$ cat src/rtl/w5300_host_bus_ctrl_pkg.sv
// rtl/w5300_host_bus_ctrl_pkg.sv - W5300 host bus constants, state type and default timing
package W5300;

    localparam logic WR = 1'b1;
    localparam logic RD = 1'b0;

    // Default phase lengths in 10 ns cycles (100 MHz clock)
    localparam int unsigned DEF_SETUP_CYC   = 1;
    localparam int unsigned DEF_STROBE_CYC  = 7;
    localparam int unsigned DEF_HOLD_CYC    = 1;
    localparam int unsigned DEF_RECOVER_CYC = 3;

    typedef enum logic [2:0] {
        ST_IDLE,
        ST_SETUP,
        ST_STROBE,
        ST_HOLD,
        ST_RECOVER
    } host_bus_state_t;

endpackage

$ cat src/rtl/w5300_host_bus_ctrl_sync_2ff.sv
// rtl/w5300_host_bus_ctrl_sync_2ff.sv - generic 2-flop synchronizer with selectable reset value
module sync_2ff #(
    parameter logic RESET_VAL = 1'b0
) (
    input  logic clk,
    input  logic rst_n,
    input  logic d,
    output logic q
);

    logic meta;

    always_ff @(posedge clk or negedge rst_n) begin
        if (!rst_n) begin
            meta <= RESET_VAL;
            q    <= RESET_VAL;
        end else begin
            meta <= d;
            q    <= meta;
        end
    end

endmodule

$ cat src/rtl/w5300_host_bus_ctrl.sv
// rtl/w5300_host_bus_ctrl.sv - single 16-bit register access engine for the W5300 direct-address host bus
module w5300_host_bus_ctrl
    import W5300::*;
#(
    parameter int unsigned SETUP_CYC   = DEF_SETUP_CYC,
    parameter int unsigned STROBE_CYC  = DEF_STROBE_CYC,
    parameter int unsigned HOLD_CYC    = DEF_HOLD_CYC,
    parameter int unsigned RECOVER_CYC = DEF_RECOVER_CYC
) (
    input  logic        clk,
    input  logic        rst_n,
    input  logic        req,
    input  logic [10:0] addr,
    input  logic [15:0] wr_data,
    output logic [15:0] rd_data,
    output logic        op_state,
    output logic        busy,
    output logic [9:0]  bus_addr,
    output logic [15:0] bus_dq_o,
    output logic        bus_dq_oe,
    input  logic [15:0] bus_dq_i,
    output logic        bus_cs_n,
    output logic        bus_rd_n,
    output logic        bus_wr_n,
    input  logic        bus_int_n,
    output logic        irq
);

    localparam logic [7:0] SETUP_LD   = 8'(SETUP_CYC - 1);
    localparam logic [7:0] STROBE_LD  = 8'(STROBE_CYC - 1);
    localparam logic [7:0] HOLD_LD    = 8'(HOLD_CYC - 1);
    localparam logic [7:0] RECOVER_LD = 8'(RECOVER_CYC - 1);

    host_bus_state_t state, state_nxt;
    logic [7:0]      cnt, cnt_nxt;
    logic            accept, capture, done;
    logic            rw_q, rw_sel, in_access;
    logic            int_sync;

    always_ff @(posedge clk or negedge rst_n) begin
        if (!rst_n) begin
            state <= ST_IDLE;
            cnt   <= 8'd0;
        end else begin
            state <= state_nxt;
            cnt   <= cnt_nxt;
        end
    end

    // End of Recover doubles as the Idle sampling point so a held req gets full throughput
    always_comb begin
        state_nxt = state;
        cnt_nxt   = cnt;
        accept    = 1'b0;
        capture   = 1'b0;
        done      = 1'b0;
        case (state)
            ST_IDLE: begin
                if (req) begin
                    state_nxt = ST_SETUP;
                    cnt_nxt   = SETUP_LD;
                    accept    = 1'b1;
                end
            end
            ST_SETUP: begin
                if (cnt == 8'd0) begin
                    state_nxt = ST_STROBE;
                    cnt_nxt   = STROBE_LD;
                end else begin
                    cnt_nxt = cnt - 8'd1;
                end
            end
            ST_STROBE: begin
                if (cnt == 8'd0) begin
                    state_nxt = ST_HOLD;
                    cnt_nxt   = HOLD_LD;
                    capture   = (rw_q == RD);
                end else begin
                    cnt_nxt = cnt - 8'd1;
                end
            end
            ST_HOLD: begin
                if (cnt == 8'd0) begin
                    state_nxt = ST_RECOVER;
                    cnt_nxt   = RECOVER_LD;
                    done      = 1'b1;
                end else begin
                    cnt_nxt = cnt - 8'd1;
                end
            end
            ST_RECOVER: begin
                if (cnt == 8'd0) begin
                    if (req) begin
                        state_nxt = ST_SETUP;
                        cnt_nxt   = SETUP_LD;
                        accept    = 1'b1;
                    end else begin
                        state_nxt = ST_IDLE;
                        cnt_nxt   = 8'd0;
                    end
                end else begin
                    cnt_nxt = cnt - 8'd1;
                end
            end
            default: begin
                state_nxt = ST_IDLE;
                cnt_nxt   = 8'd0;
            end
        endcase
    end

    assign rw_sel    = accept ? addr[10] : rw_q;
    assign in_access = (state_nxt == ST_SETUP) || (state_nxt == ST_STROBE) || (state_nxt == ST_HOLD);

    // Pins are registered from the next state so they line up with the phase they belong to
    always_ff @(posedge clk or negedge rst_n) begin
        if (!rst_n) begin
            rw_q      <= RD;
            bus_addr  <= 10'd0;
            bus_dq_o  <= 16'd0;
            rd_data   <= 16'd0;
            op_state  <= 1'b0;
            busy      <= 1'b0;
            bus_cs_n  <= 1'b1;
            bus_rd_n  <= 1'b1;
            bus_wr_n  <= 1'b1;
            bus_dq_oe <= 1'b0;
        end else begin
            if (accept) begin
                rw_q     <= addr[10];
                bus_addr <= addr[9:0];
                bus_dq_o <= wr_data;
            end
            if (capture) begin
                rd_data <= bus_dq_i;
            end
            op_state  <= done;
            busy      <= (state_nxt != ST_IDLE);
            bus_cs_n  <= !in_access;
            bus_rd_n  <= !((state_nxt == ST_STROBE) && (rw_sel == RD));
            bus_wr_n  <= !((state_nxt == ST_STROBE) && (rw_sel == WR));
            bus_dq_oe <= in_access && (rw_sel == WR);
        end
    end

    sync_2ff #(
        .RESET_VAL(1'b1)
    ) u_int_sync (
        .clk  (clk),
        .rst_n(rst_n),
        .d    (bus_int_n),
        .q    (int_sync)
    );

    assign irq = !int_sync;

endmodule

$ cat config.mk
export PLATFORM = ihp-sg13g2
export DESIGN_NAME = w5300_host_bus_ctrl
export DESIGN_NICKNAME = d
export VERILOG_FILES = /design/src/rtl/w5300_host_bus_ctrl_pkg.sv /design/src/rtl/w5300_host_bus_ctrl_sync_2ff.sv /design/src/rtl/w5300_host_bus_ctrl.sv
export SDC_FILE = /design/constraint.sdc
export NUM_CORES = 1
export LEC_CHECK = 0
export CAP_MARGIN = 20
export CORE_ASPECT_RATIO = 1.5
export CORE_MARGIN = 20
export CORE_UTILIZATION = 35
export CTS_CLUSTER_SIZE = 8
export DETAILED_ROUTE_END_ITERATION = 10
export DONT_BUFFER_PORTS = 1
export HOLD_SLACK_MARGIN = 0.15
export PLACE_DENSITY = 0.57
export SLEW_MARGIN = 10
export SYNTH_ARGS = -nofsm -noshare
export SYNTH_HDL_FRONTEND = slang
export SYNTH_SLANG_ARGS = --single-unit
$ cat constraint.sdc
create_clock -name clk -period 1.75 [get_ports clk]
set_input_delay 0.35 -clock clk [delete_from_list [all_inputs] [get_ports clk]]
set_output_delay 0.35 -clock clk [all_outputs]
set_load 0.03 [all_outputs]
==> results of run 1 <==
## worst max-delay path, cell delays in order, from the launching register on
cell	delay, ps
dfrbpq_1	210
nor4_2	190
nand2_2	170
a21oi_1	140
buf_1	130
buf_1	220
mux2_1	210
## kinds of logic after synthesis
group,share of synthesized area (%)
multiplexers,16.8
flip-flops,63.8
AND/OR/NAND/NOR,9.14
AO/OA/AOI/OAI,5.52
XOR/XNOR,0.914
buffers and inverters,3.89
## cell type report
type / instances / area (um^2) / area share (%)
clock inverter: 2 / 10.9 / 0.197
timing repair buffer: 15 / 127 / 2.30
inverter: 10 / 54.4 / 0.986
multi-input combinational: 116 / 1540 / 27.9
clock buffer: 17 / 749 / 13.6
sequential: 62 / 3040 / 55.0
## flip-flops by register name, summed over array words and instances (netlist names), 3 cells and up
register and count:
bus_dq_o 16, rd_data 16, bus_addr 10, cnt 8, state 3
## cell usage in the layout (no fill, tap or decap), drive strengths merged
| master | netlist | final |
|---|---|---|
| and2 | 1 | 1 |
| buf | 9 | 31 |
| nand3b | 2 | 2 |
| or4 | 3 | 3 |
| nor4 | 3 | 3 |
| and3 | 1 | 1 |
| nor3 | 6 | 6 |
| xnor2 | 3 | 3 |
| a22oi | 2 | 2 |
| nand2 | 9 | 9 |
| dlygate4sd3 | 0 | 1 |
| inv | 10 | 12 |
| nand3 | 2 | 2 |
| and4 | 2 | 2 |
| mux2 | 44 | 44 |
| a21oi | 8 | 8 |
| nor2b | 1 | 1 |
| nor2 | 8 | 8 |
| o21ai | 10 | 10 |
| nand2b | 1 | 1 |
| or3 | 2 | 2 |
| or2 | 2 | 2 |
| a21o | 5 | 5 |
| dfrbpq | 62 | 62 |
| a221oi | 1 | 1 |
## stage by stage
step,hold slack (ps),worst slack (ps)
floorplan,184,454
global route,156,214
global placement,184,393
detailed placement,185,344
CTS,173,340
finish,162,364
## power by group through the flow
stage               logic [uW]  registers (uW)  clock network [uW]
CTS                       1070            3570                1900
global placement          1050            3590                   0
global route              1170            3610                1960
detailed placement        1070            3570                   0
floorplan                  942            3420                   0
finish                    1060            3540                1870
## repair_timing
| action | CTS | global route |
|---|---|---|
| hold buffers | 1 | 0 |
| setup endpoints to repair | 0 | 0 |
| hold endpoints to repair | 1 | 0 |
| setup buffers | 0 | 0 |
## path summary, 6_finish.rpt
check / startpoint / to / slack [ps] / cells past startpoint
worst max-delay path: cnt[1]$_DFFE_PN0P_ / bus_addr[4]$_DFFE_PN0P_ / 360 / 6
worst min-delay path: rst_n / bus_dq_o[3]$_DFFE_PN0P_ / 160 / 0
worst max register to register: cnt[1]$_DFFE_PN0P_ / bus_addr[4]$_DFFE_PN0P_ / 360 / 6
worst min register to register: u_int_sync.meta$_DFF_PN1_ / u_int_sync.q$_DFF_PN1_ / 200 / 0
max in group asynchronous: rst_n / cnt[0]$_DFFE_PN0P_ / 1530 / 0
min in group clk: addr[10] / bus_dq_oe$_DFF_PN0_ / 180 / 1
## routing by layer
layer   track usage (%)  part of all wire, %  vias to the layer above
Metal5                0                    0                        -
Metal4                0                 0.31                        0
Metal3             6.93                   39                       12
Metal2             13.8                   61                      709
Metal1                -                    -                      796
==> results.cfg, run 1 <==
[cells_and_area]
final_nets = 269
n_fill_cell = 777
n_antenna_cell = 0
layoutNonFillerInstCount = 222
stdcell_area_um2 = 5520
drive_gt1_share_pct = 9.91
fin_util_pct = 41.5
synthToLayoutAreaGrowth_pct = 15.9

[synthesis]
yosys_register_bits = 62
ys_seq_area_share_pct = 63.8
synth_top_area_cell = dfrbpq_1
ys_types = 29
netlist_top_cells_count = dfrbpq_1, mux2_1, inv_1, o21ai_1
synth_area_leaders = dfrbpq_1, mux2_1, o21ai_1, a21oi_1, buf_8
yosys.area.top_type_share_pct = 63.8
synth_area_um2 = 4760
synth_warnings = 1
syn_inst = 197
synth_nets = 244
ys_dominant_reg_cell = dfrbpq_1
postSynthAreaPerCell_um2 = 24.2
post-synth-top-count-cell = dfrbpq_1

[floorplanning]
die_y_um = 183
die_x_um = 135
rows = 37
initial_core_util_pct = 35.8
core_um2 = 13300
io_pins = 96
die_area_um2 = 24700
nWellTaps = 0

[routing]
metal4WireLength_um = 27
wl_metal3_mm = 3.34
dr.pass1.iters = 4
antenna_left = 0
wirelength_mm = 8.63
dr_total_vias = 1517
drt-metal2-wl_mm = 5.26
drc = 0
avgViaCountPerCell = 6.83
drtIter0Drc = 75
wl_per_cell_um = 38.9

[clock_tree]
clk_latency_ps = 290
cts_buffer_depth = 2
tritoncts = built
cts_resized = 0
htreeDepth = 4
cts.sinks = 62
cts.clk_slew.worst_paths_ps = 30
cts_buffers = 17
cts_root_buf = buf_8

[global_route]
grt_pass1_vias = 1625
grt_start_max_net_pins = 63
antenna_found_initial = 0
gr-total-overflow = 0
grtUsageTotal_pct = 5.00
grt_first_pass_wirelength_mm = 12.7

[timing]
worst_pin_slew_ps = 424
drv_fanout = 1
tns_ps = 0
setup_viol = 0
final.setup_skew_ps = 6.02
period_needed_ps = 1390
drv_slew = 0
timing.slew.headroom_pct = 83.1
rsz0062_at_grt = false
period_share_pct = 79.2
fmax_mhz = 722
hold_viol_final = 0

[run_status]
run_status = complete, but fails checks
violations = fanout limit

[pwr]
swShare_pct = 26.9
switchingPower_uw = 1740
p_per_area_nw_per_um2 = 1170
power_uw = 6470
leakagePower_uw = 0.528
p_seq_share_pct = 54.8
vdd.ir_drop.worst_mv = 11.6
p_comb_share_pct = 16.4
clockPowerShare_pct = 28.9
p_int_uw = 4730

[placed_design]
dp.cells = 202
gp_congestion = 0.526
port_buffers = 0
placed_cell_area_um2 = 4740
hpwl_mm = 6.61

[run]
maxCapViolCount = 0

[setup_path]
endpoint_kind = flip-flop
arrival_ps = 1550
required_ps = 1920
cp_max_fo = 8
criticalPathCategory = reg2reg
cp-start-kind = flip-flop

[worst_hold_path]
hp-class = in2async
Note: power is estimated with default switching activity, not from simulation.
==> inputs of run 2 (changes only) <==
--- a/config.mk
+++ b/config.mk
@@ -5,6 +5,7 @@
 export SDC_FILE = /design/constraint.sdc
 export NUM_CORES = 1
 export LEC_CHECK = 0
+export ABC_AREA = 1
 export CAP_MARGIN = 20
 export CORE_ASPECT_RATIO = 1.5
 export CORE_MARGIN = 20
@@ -13,7 +14,7 @@
 export DETAILED_ROUTE_END_ITERATION = 10
 export DONT_BUFFER_PORTS = 1
 export HOLD_SLACK_MARGIN = 0.15
-export PLACE_DENSITY = 0.57
+export PLACE_DENSITY = 0.59
 export SLEW_MARGIN = 10
 export SYNTH_ARGS = -nofsm -noshare
 export SYNTH_HDL_FRONTEND = slang
==> constraint.sdc (replaced) <==
create_clock -name clk -period 1.2 [get_ports clk]
set_input_delay 0.24 -clock clk [delete_from_list [all_inputs] [get_ports clk]]
set_output_delay 0.24 -clock clk [all_outputs]
set_load 0.03 [all_outputs]
==> run 2 against run 1 <==
Non-clock buffer count rose by 66; the run ends with fanout limit, setup timing unresolved; synthesized cell count rose by 50%; critical path type unchanged; sequential power fell by 24%; largest cell class unchanged; wire length rose by 20%.
==> results.cfg, run 2 <==
[setup_path]
arrival_ps = 1350
path_cells = nor2_2 > nand3_1 > nor2b_2 > nand3_1 > nor2b_2 > nand2_2 > buf_8 > buf_16 > o21ai_1
cp-start-kind = flip-flop
endpoint_kind = flip-flop
required_ps = 1350
reg2regPathDepth = 9
cp_slowest_stage_delay_ps = 180
cp.depth = 9
r2r-end = rd_data[8]$_DFFE_PN0P_
cpLargestDelayFamily = simple AND/OR/NAND/NOR gates
slowest_stage = dfrbpq_2
cp.buffers_inverters = 2
criticalPathCategory = reg2reg
reg2reg_slack_ps = -4
cp_max_fo = 8
r2r-start = cnt[1]$_DFFE_PN0P_

[pwr]
p_per_area_nw_per_um2 = 801
vdd.ir_drop.worst_mv = 8.21
power_uw = 5530
leakagePower_uw = 0.474

[cells_and_area]
stdcell_area_um2 = 6890
layoutNonFillerInstCount = 384
final_common_cell = inv_1
reg_top3 = bus_dq_o (16), rd_data (16), bus_addr (10)
layout_common_cells = inv_1, dfrbpq_1, o21ai_1, nand2_1, dlygate4sd3_1
drive_gt1_share_pct = 16.9
n_antenna_cell = 0
final_nets = 431
synthToLayoutAreaGrowth_pct = 41.7

[timing]
period_needed_ps = 1200
period_share_pct = 100
hold_viol_final = 0
timing.slew.headroom_pct = 91.3
final.setup_skew_ps = 6.75
whs_ps = 53.6
rsz0062_at_grt = true
setup_viol = 1
post-route-worst-setup-slack_ps = -3.86
worst_pin_slew_ps = 218
drv_fanout = 1
tns_ps = -3.86
fmax_mhz = 831
drv_slew = 0

[clock_tree]
cts_buffer_depth = 2
postCtsHoldBufs = 44
clk_latency_ps = 290
tritoncts = built
cts.clk_slew.worst_paths_ps = 30
cts.sinks = 62
cts_root_buf = buf_8
htreeDepth = 4
cts_buffers = 17

[synthesis]
syn_inst = 295
synth_area_leaders = dfrbpq_1, o21ai_1, nand2_1, inv_1, buf_4
synth_top_area_cell = dfrbpq_1
ys_dominant_reg_cell = dfrbpq_1
postSynthAreaPerCell_um2 = 16.5
netlist_top_cells_count = inv_1, nand2_1, dfrbpq_1
synth_area_um2 = 4860
yosys.area.top_type_share_pct = 62.4
ys_types = 19
post-synth-top-count-cell = inv_1
yosys_register_bits = 62
synth_nets = 342
synth_warnings = 1
ys_seq_area_share_pct = 62.4

[floorplanning]
rows = 37
die_x_um = 136
io_pins = 96
die_y_um = 184
core_um2 = 13400
die_area_um2 = 25100
nWellTaps = 0
initial_core_util_pct = 36.2

[placed_design]
placed_cell_area_um2 = 4930
port_buffers = 0
hpwl_mm = 6.95
dp.cells = 311
gp_congestion = 0.573

[routing]
wirelength_mm = 10.3
wl_per_cell_um = 26.9
dr_total_vias = 2103
antenna_left = 0
avgViaCountPerCell = 5.48
drc = 0
drtIter0Drc = 118
dr.pass1.iters = 4

[global_route]
grt_first_pass_wirelength_mm = 14.7
grt_pass1_vias = 2168
gr-total-overflow = 0
grtUsageTotal_pct = 5.58
grt_start_max_net_pins = 63
antenna_found_initial = 0

[run]
maxCapViolCount = 0

[worst_hold_path]
hp-class = in2async

[run_status]
violations = fanout limit, setup timing
run_status = complete, but fails checks
-- run 2: layer usage --
layer   GRT usage, %  vias up  wire (um)
Metal1             -     1137          -
Metal2          14.5      946       6070
Metal3          8.44       20       4170
Metal4             0        0         81
Metal5             0        -          0
-- run 2: how the worst max path moves through the flow --
stage | from | end | slack, ps
floorplan | cnt[0]$_DFFE_PN0P_ | bus_addr[0]$_DFFE_PN0P_ | 40
global placement | cnt[0]$_DFFE_PN0P_ | bus_dq_oe$_DFF_PN0_ | 6
detailed placement | cnt[0]$_DFFE_PN0P_ | bus_dq_o[2]$_DFFE_PN0P_ | -50
CTS | cnt[0]$_DFFE_PN0P_ | rd_data[13]$_DFFE_PN0P_ | -7
global route | cnt[1]$_DFFE_PN0P_ | bus_dq_o[8]$_DFFE_PN0P_ | -90
finish | cnt[1]$_DFFE_PN0P_ | rd_data[8]$_DFFE_PN0P_ | -4
-- run 2: final cells by class --
cell class | count | area (um^2)
Multi-Input combinational cell | 158 | 1410
Clock inverter | 2 | 10.9
Timing Repair Buffer | 81 | 1340
Sequential cell | 62 | 3040
Fill cell | 722 | 6530
Inverter | 64 | 354
Clock buffer | 17 | 749
-- run 2: stage by stage --
step	util, %	setup slack (ps)
after floorplan	-	42.9
after global placement	36.7	6.24
after detailed placement	36.7	-46.3
after CTS	48.0	-6.57
after global routing	51.4	-92.3
final	51.4	-3.86
-- run 2: cells by family after synthesis --
family                    Yosys count  share of synthesized area, %
AOI/OAI and AO/OA                  57                          10.6
buffers and inverters              75                          10.3
and+or+nand+nor                   100                          16.3
xor gates and xnor gates            1                         0.298
DFF                                62                          62.4
-- run 2: where the power goes --
part           switching [uW]  total, uW  internal, uW
sequential               2.25       2690          2690
combinational            27.0        111          83.7
clock                     732       2730          1990
-- run 2: repair_timing --
action | in CTS | in global routing
setup endpoints to repair | 23 | 51
endpoints found under the hold margin | 107 | 61
setup buffers | 2 | 8
pin swaps | 1 | 6
gates resized for setup | 7 | 52
-- run 2: worst reg2reg max path: cells and delay by family (launching register included) --
family,cells,stage delay (ps)
simple gates,6,590
buf+inv,2,170
flops,1,180
compound gates,1,110
==> inputs of run 3 (changes only) <==
--- a/config.mk
+++ b/config.mk
@@ -5,16 +5,15 @@
 export SDC_FILE = /design/constraint.sdc
 export NUM_CORES = 1
 export LEC_CHECK = 0
-export ABC_AREA = 1
+export BUFFER_PORTS_ARGS = -buffer_cell sg13g2_buf_4
 export CAP_MARGIN = 20
 export CORE_ASPECT_RATIO = 1.5
 export CORE_MARGIN = 20
 export CORE_UTILIZATION = 35
 export CTS_CLUSTER_SIZE = 8
 export DETAILED_ROUTE_END_ITERATION = 10
-export DONT_BUFFER_PORTS = 1
 export HOLD_SLACK_MARGIN = 0.15
-export PLACE_DENSITY = 0.59
+export PLACE_DENSITY = 0.68
 export SLEW_MARGIN = 10
 export SYNTH_ARGS = -nofsm -noshare
 export SYNTH_HDL_FRONTEND = slang
==> run 3 against run 2 <==
The run ends with fanout limit unresolved; final cell count grew 0.78%; via count about the same; first-iteration DRC count down 27%; core utilization rose by 7.9 points; largest cell class unchanged; largest power group is now sequential cells.
==> results.cfg, run 3 (synthesis results as in run 1) <==
[global_route]
grtUsagemetal2_pct = 16.1
grt_pass1_vias = 2301
grt_first_pass_wirelength_mm = 16.1
grt_start_max_net_pins = 17
antenna_found_initial = 0
use_metal3_pct = 8.69
gr-total-overflow = 0
grt.busiest_layer = Metal2
grt_util_metal4_pct = 0.749
grtUsageTotal_pct = 6.16

[setup_path]
arrival_ps = 1330
path_cells = nor4_2 > nand2_2 > or4_1 > buf_2 > mux2_1
r2r-end = rd_data[2]$_DFFE_PN0P_
endpoint_kind = flip-flop
cp-start-kind = flip-flop
reg2regPathDepth = 5
cp_max_fo = 5
cp_slowest_stage_delay_ps = 300
required_ps = 1370
r2r-start = cnt[3]$_DFFE_PN0P_
slowest_stage = or4_1
criticalPathCategory = reg2reg
reg2reg_slack_ps = 40

[timing]
rsz0062_at_grt = true
drv_slew = 0
drv_fanout = 1
post-route-worst-setup-slack_ps = 36.9
timing.slew.headroom_pct = 89.9
final.setup_skew_ps = 7.25
fmax_mhz = 860
hold_viol_final = 0
tns_ps = 0
period_share_pct = 96.9
period_needed_ps = 1160
worst_pin_slew_ps = 254
setup_viol = 0

[cells_and_area]
layout_common_cells = buf_4, dfrbpq_1, dlygate4sd3_1, mux2_1, buf_1
synthToLayoutAreaGrowth_pct = 65.3
drive_gt1_share_pct = 32.8
n_antenna_cell = 0
reg_top3 = bus_dq_o (16), rd_data (16), bus_addr (10)
layoutNonFillerInstCount = 387
final_common_cell = buf_4
fin_util_pct = 59.2
final_nets = 434

[clock_tree]
cts_root_buf = buf_8
cts_buffer_depth = 2
cts.clk_slew.worst_paths_ps = 30
cts.sinks = 62
clk_latency_ps = 290
cts_buffers = 17
tritoncts = built
htreeDepth = 4

[pwr]
p_int_uw = 7850
p_per_area_nw_per_um2 = 1360
clockPowerShare_pct = 25.4
leakagePower_uw = 0.430
p_comb_share_pct = 33.6
swShare_pct = 26.4
power_uw = 10700
vdd.ir_drop.worst_mv = 7.90
switchingPower_uw = 2820
p_seq_share_pct = 41.0

[floorplanning]
die_y_um = 183
nWellTaps = 0
die_x_um = 135
die_area_um2 = 24700
core_um2 = 13300
io_pins = 96
rows = 37
initial_core_util_pct = 35.8

[routing]
dr.pass1.iters = 4
antenna_left = 0
drtIter0Drc = 86
avgViaCountPerCell = 5.43
wirelength_mm = 10.8
drc = 0
dr_total_vias = 2102
wl_per_cell_um = 27.8

[run_status]
violations = fanout limit
run_status = complete, but fails checks

[run]
maxCapViolCount = 0

[placed_design]
dp.cells = 321
hpwl_mm = 8.17
gp_congestion = 0.512
port_buffers = 95
dp_slack_ps = 43.0

[worst_hold_path]
hp-class = reg2reg
hold-path-endpoint = u_int_sync.q$_DFF_PN1_
hold_depth = 0
worstHoldStart = u_int_sync.meta$_DFF_PN1_
==> run 3: cell count changes in the layout (fill, tap and decap cells not counted), sizes merged, moves of 3 or more <==
cell    previous run  this run
a21o               0         5
inv               66        12
nor2              15         8
or4                0         3
nand3              6         2
buf               54       152
nand2             65         9
a21oi              4         8
nor4               0         3
mux2               0        44
nand2b             4         1
o21ai             53        10
==> run 3: through the flow <==
stage               instance area [um^2]  hold WS, ps
CTS                                 7830          194
floorplan                           4800          184
finish                              7870          194
detailed placement                  6340          186
global placement                    6340          185
global route                        7870          199
==> run 3: what timing repair did <==
item,CTS,global route
setup endpoints to repair,0,20
hold buffers,45,0
setup buffers,0,2
endpoints found under the hold margin,47,0
resized for setup,0,6
==> run 3: how the worst max path moves through the flow <==
stage	slack, ps	from	depth (start not counted)	endpoint
6_report	40	cnt[3]$_DFFE_PN0P_	5	rd_data[2]$_DFFE_PN0P_
3_3_place_gp	90	cnt[5]$_DFFE_PN0P_	6	bus_addr[1]$_DFFE_PN0P_
3_5_place_dp	40	cnt[3]$_DFFE_PN0P_	5	rd_data[10]$_DFFE_PN0P_
4_1_cts	40	cnt[3]$_DFFE_PN0P_	5	rd_data[9]$_DFFE_PN0P_
2_1_floorplan	-40	cnt[0]$_DFFE_PN0P_	7	bus_addr[6]$_DFFE_PN0P_
5_1_grt	-30	cnt[3]$_DFFE_PN0P_	5	rd_data[14]$_DFFE_PN0P_
==> run 3: layer usage <==
| layer | wire length, um | share of wire (%) |
|---|---|---|
| Metal5 | 0 | 0 |
| Metal4 | 422 | 3.9 |
| Metal3 | 4260 | 40 |
| Metal2 | 6090 | 57 |
==> run 3: critical path, delay by kind of cell, from the launching register on <==
kind | cells | cell delay (ps)
flops | 1 | 180
simple gates | 3 | 610
buf+inv | 1 | 130
mux | 1 | 130
==> run 3: cell type report <==
type                    instances  area, um^2
clock inverters                 2        10.9
multi-input cells             116        1550
fillers                       629        5420
repair buffers                180        2470
flip-flops and latches         62        3040
inverters                      10        54.4
clock buffers                  17         749
==> run 3: power by group through the flow <==
stage	Combinational, uW	Sequential, uW	Clock [uW]
floorplan	1410	4990	0
global placement	3430	4380	0
detailed placement	3470	4390	0
CTS	3580	4380	2760
global route	3830	4440	2830
finish	3580	4380	2720
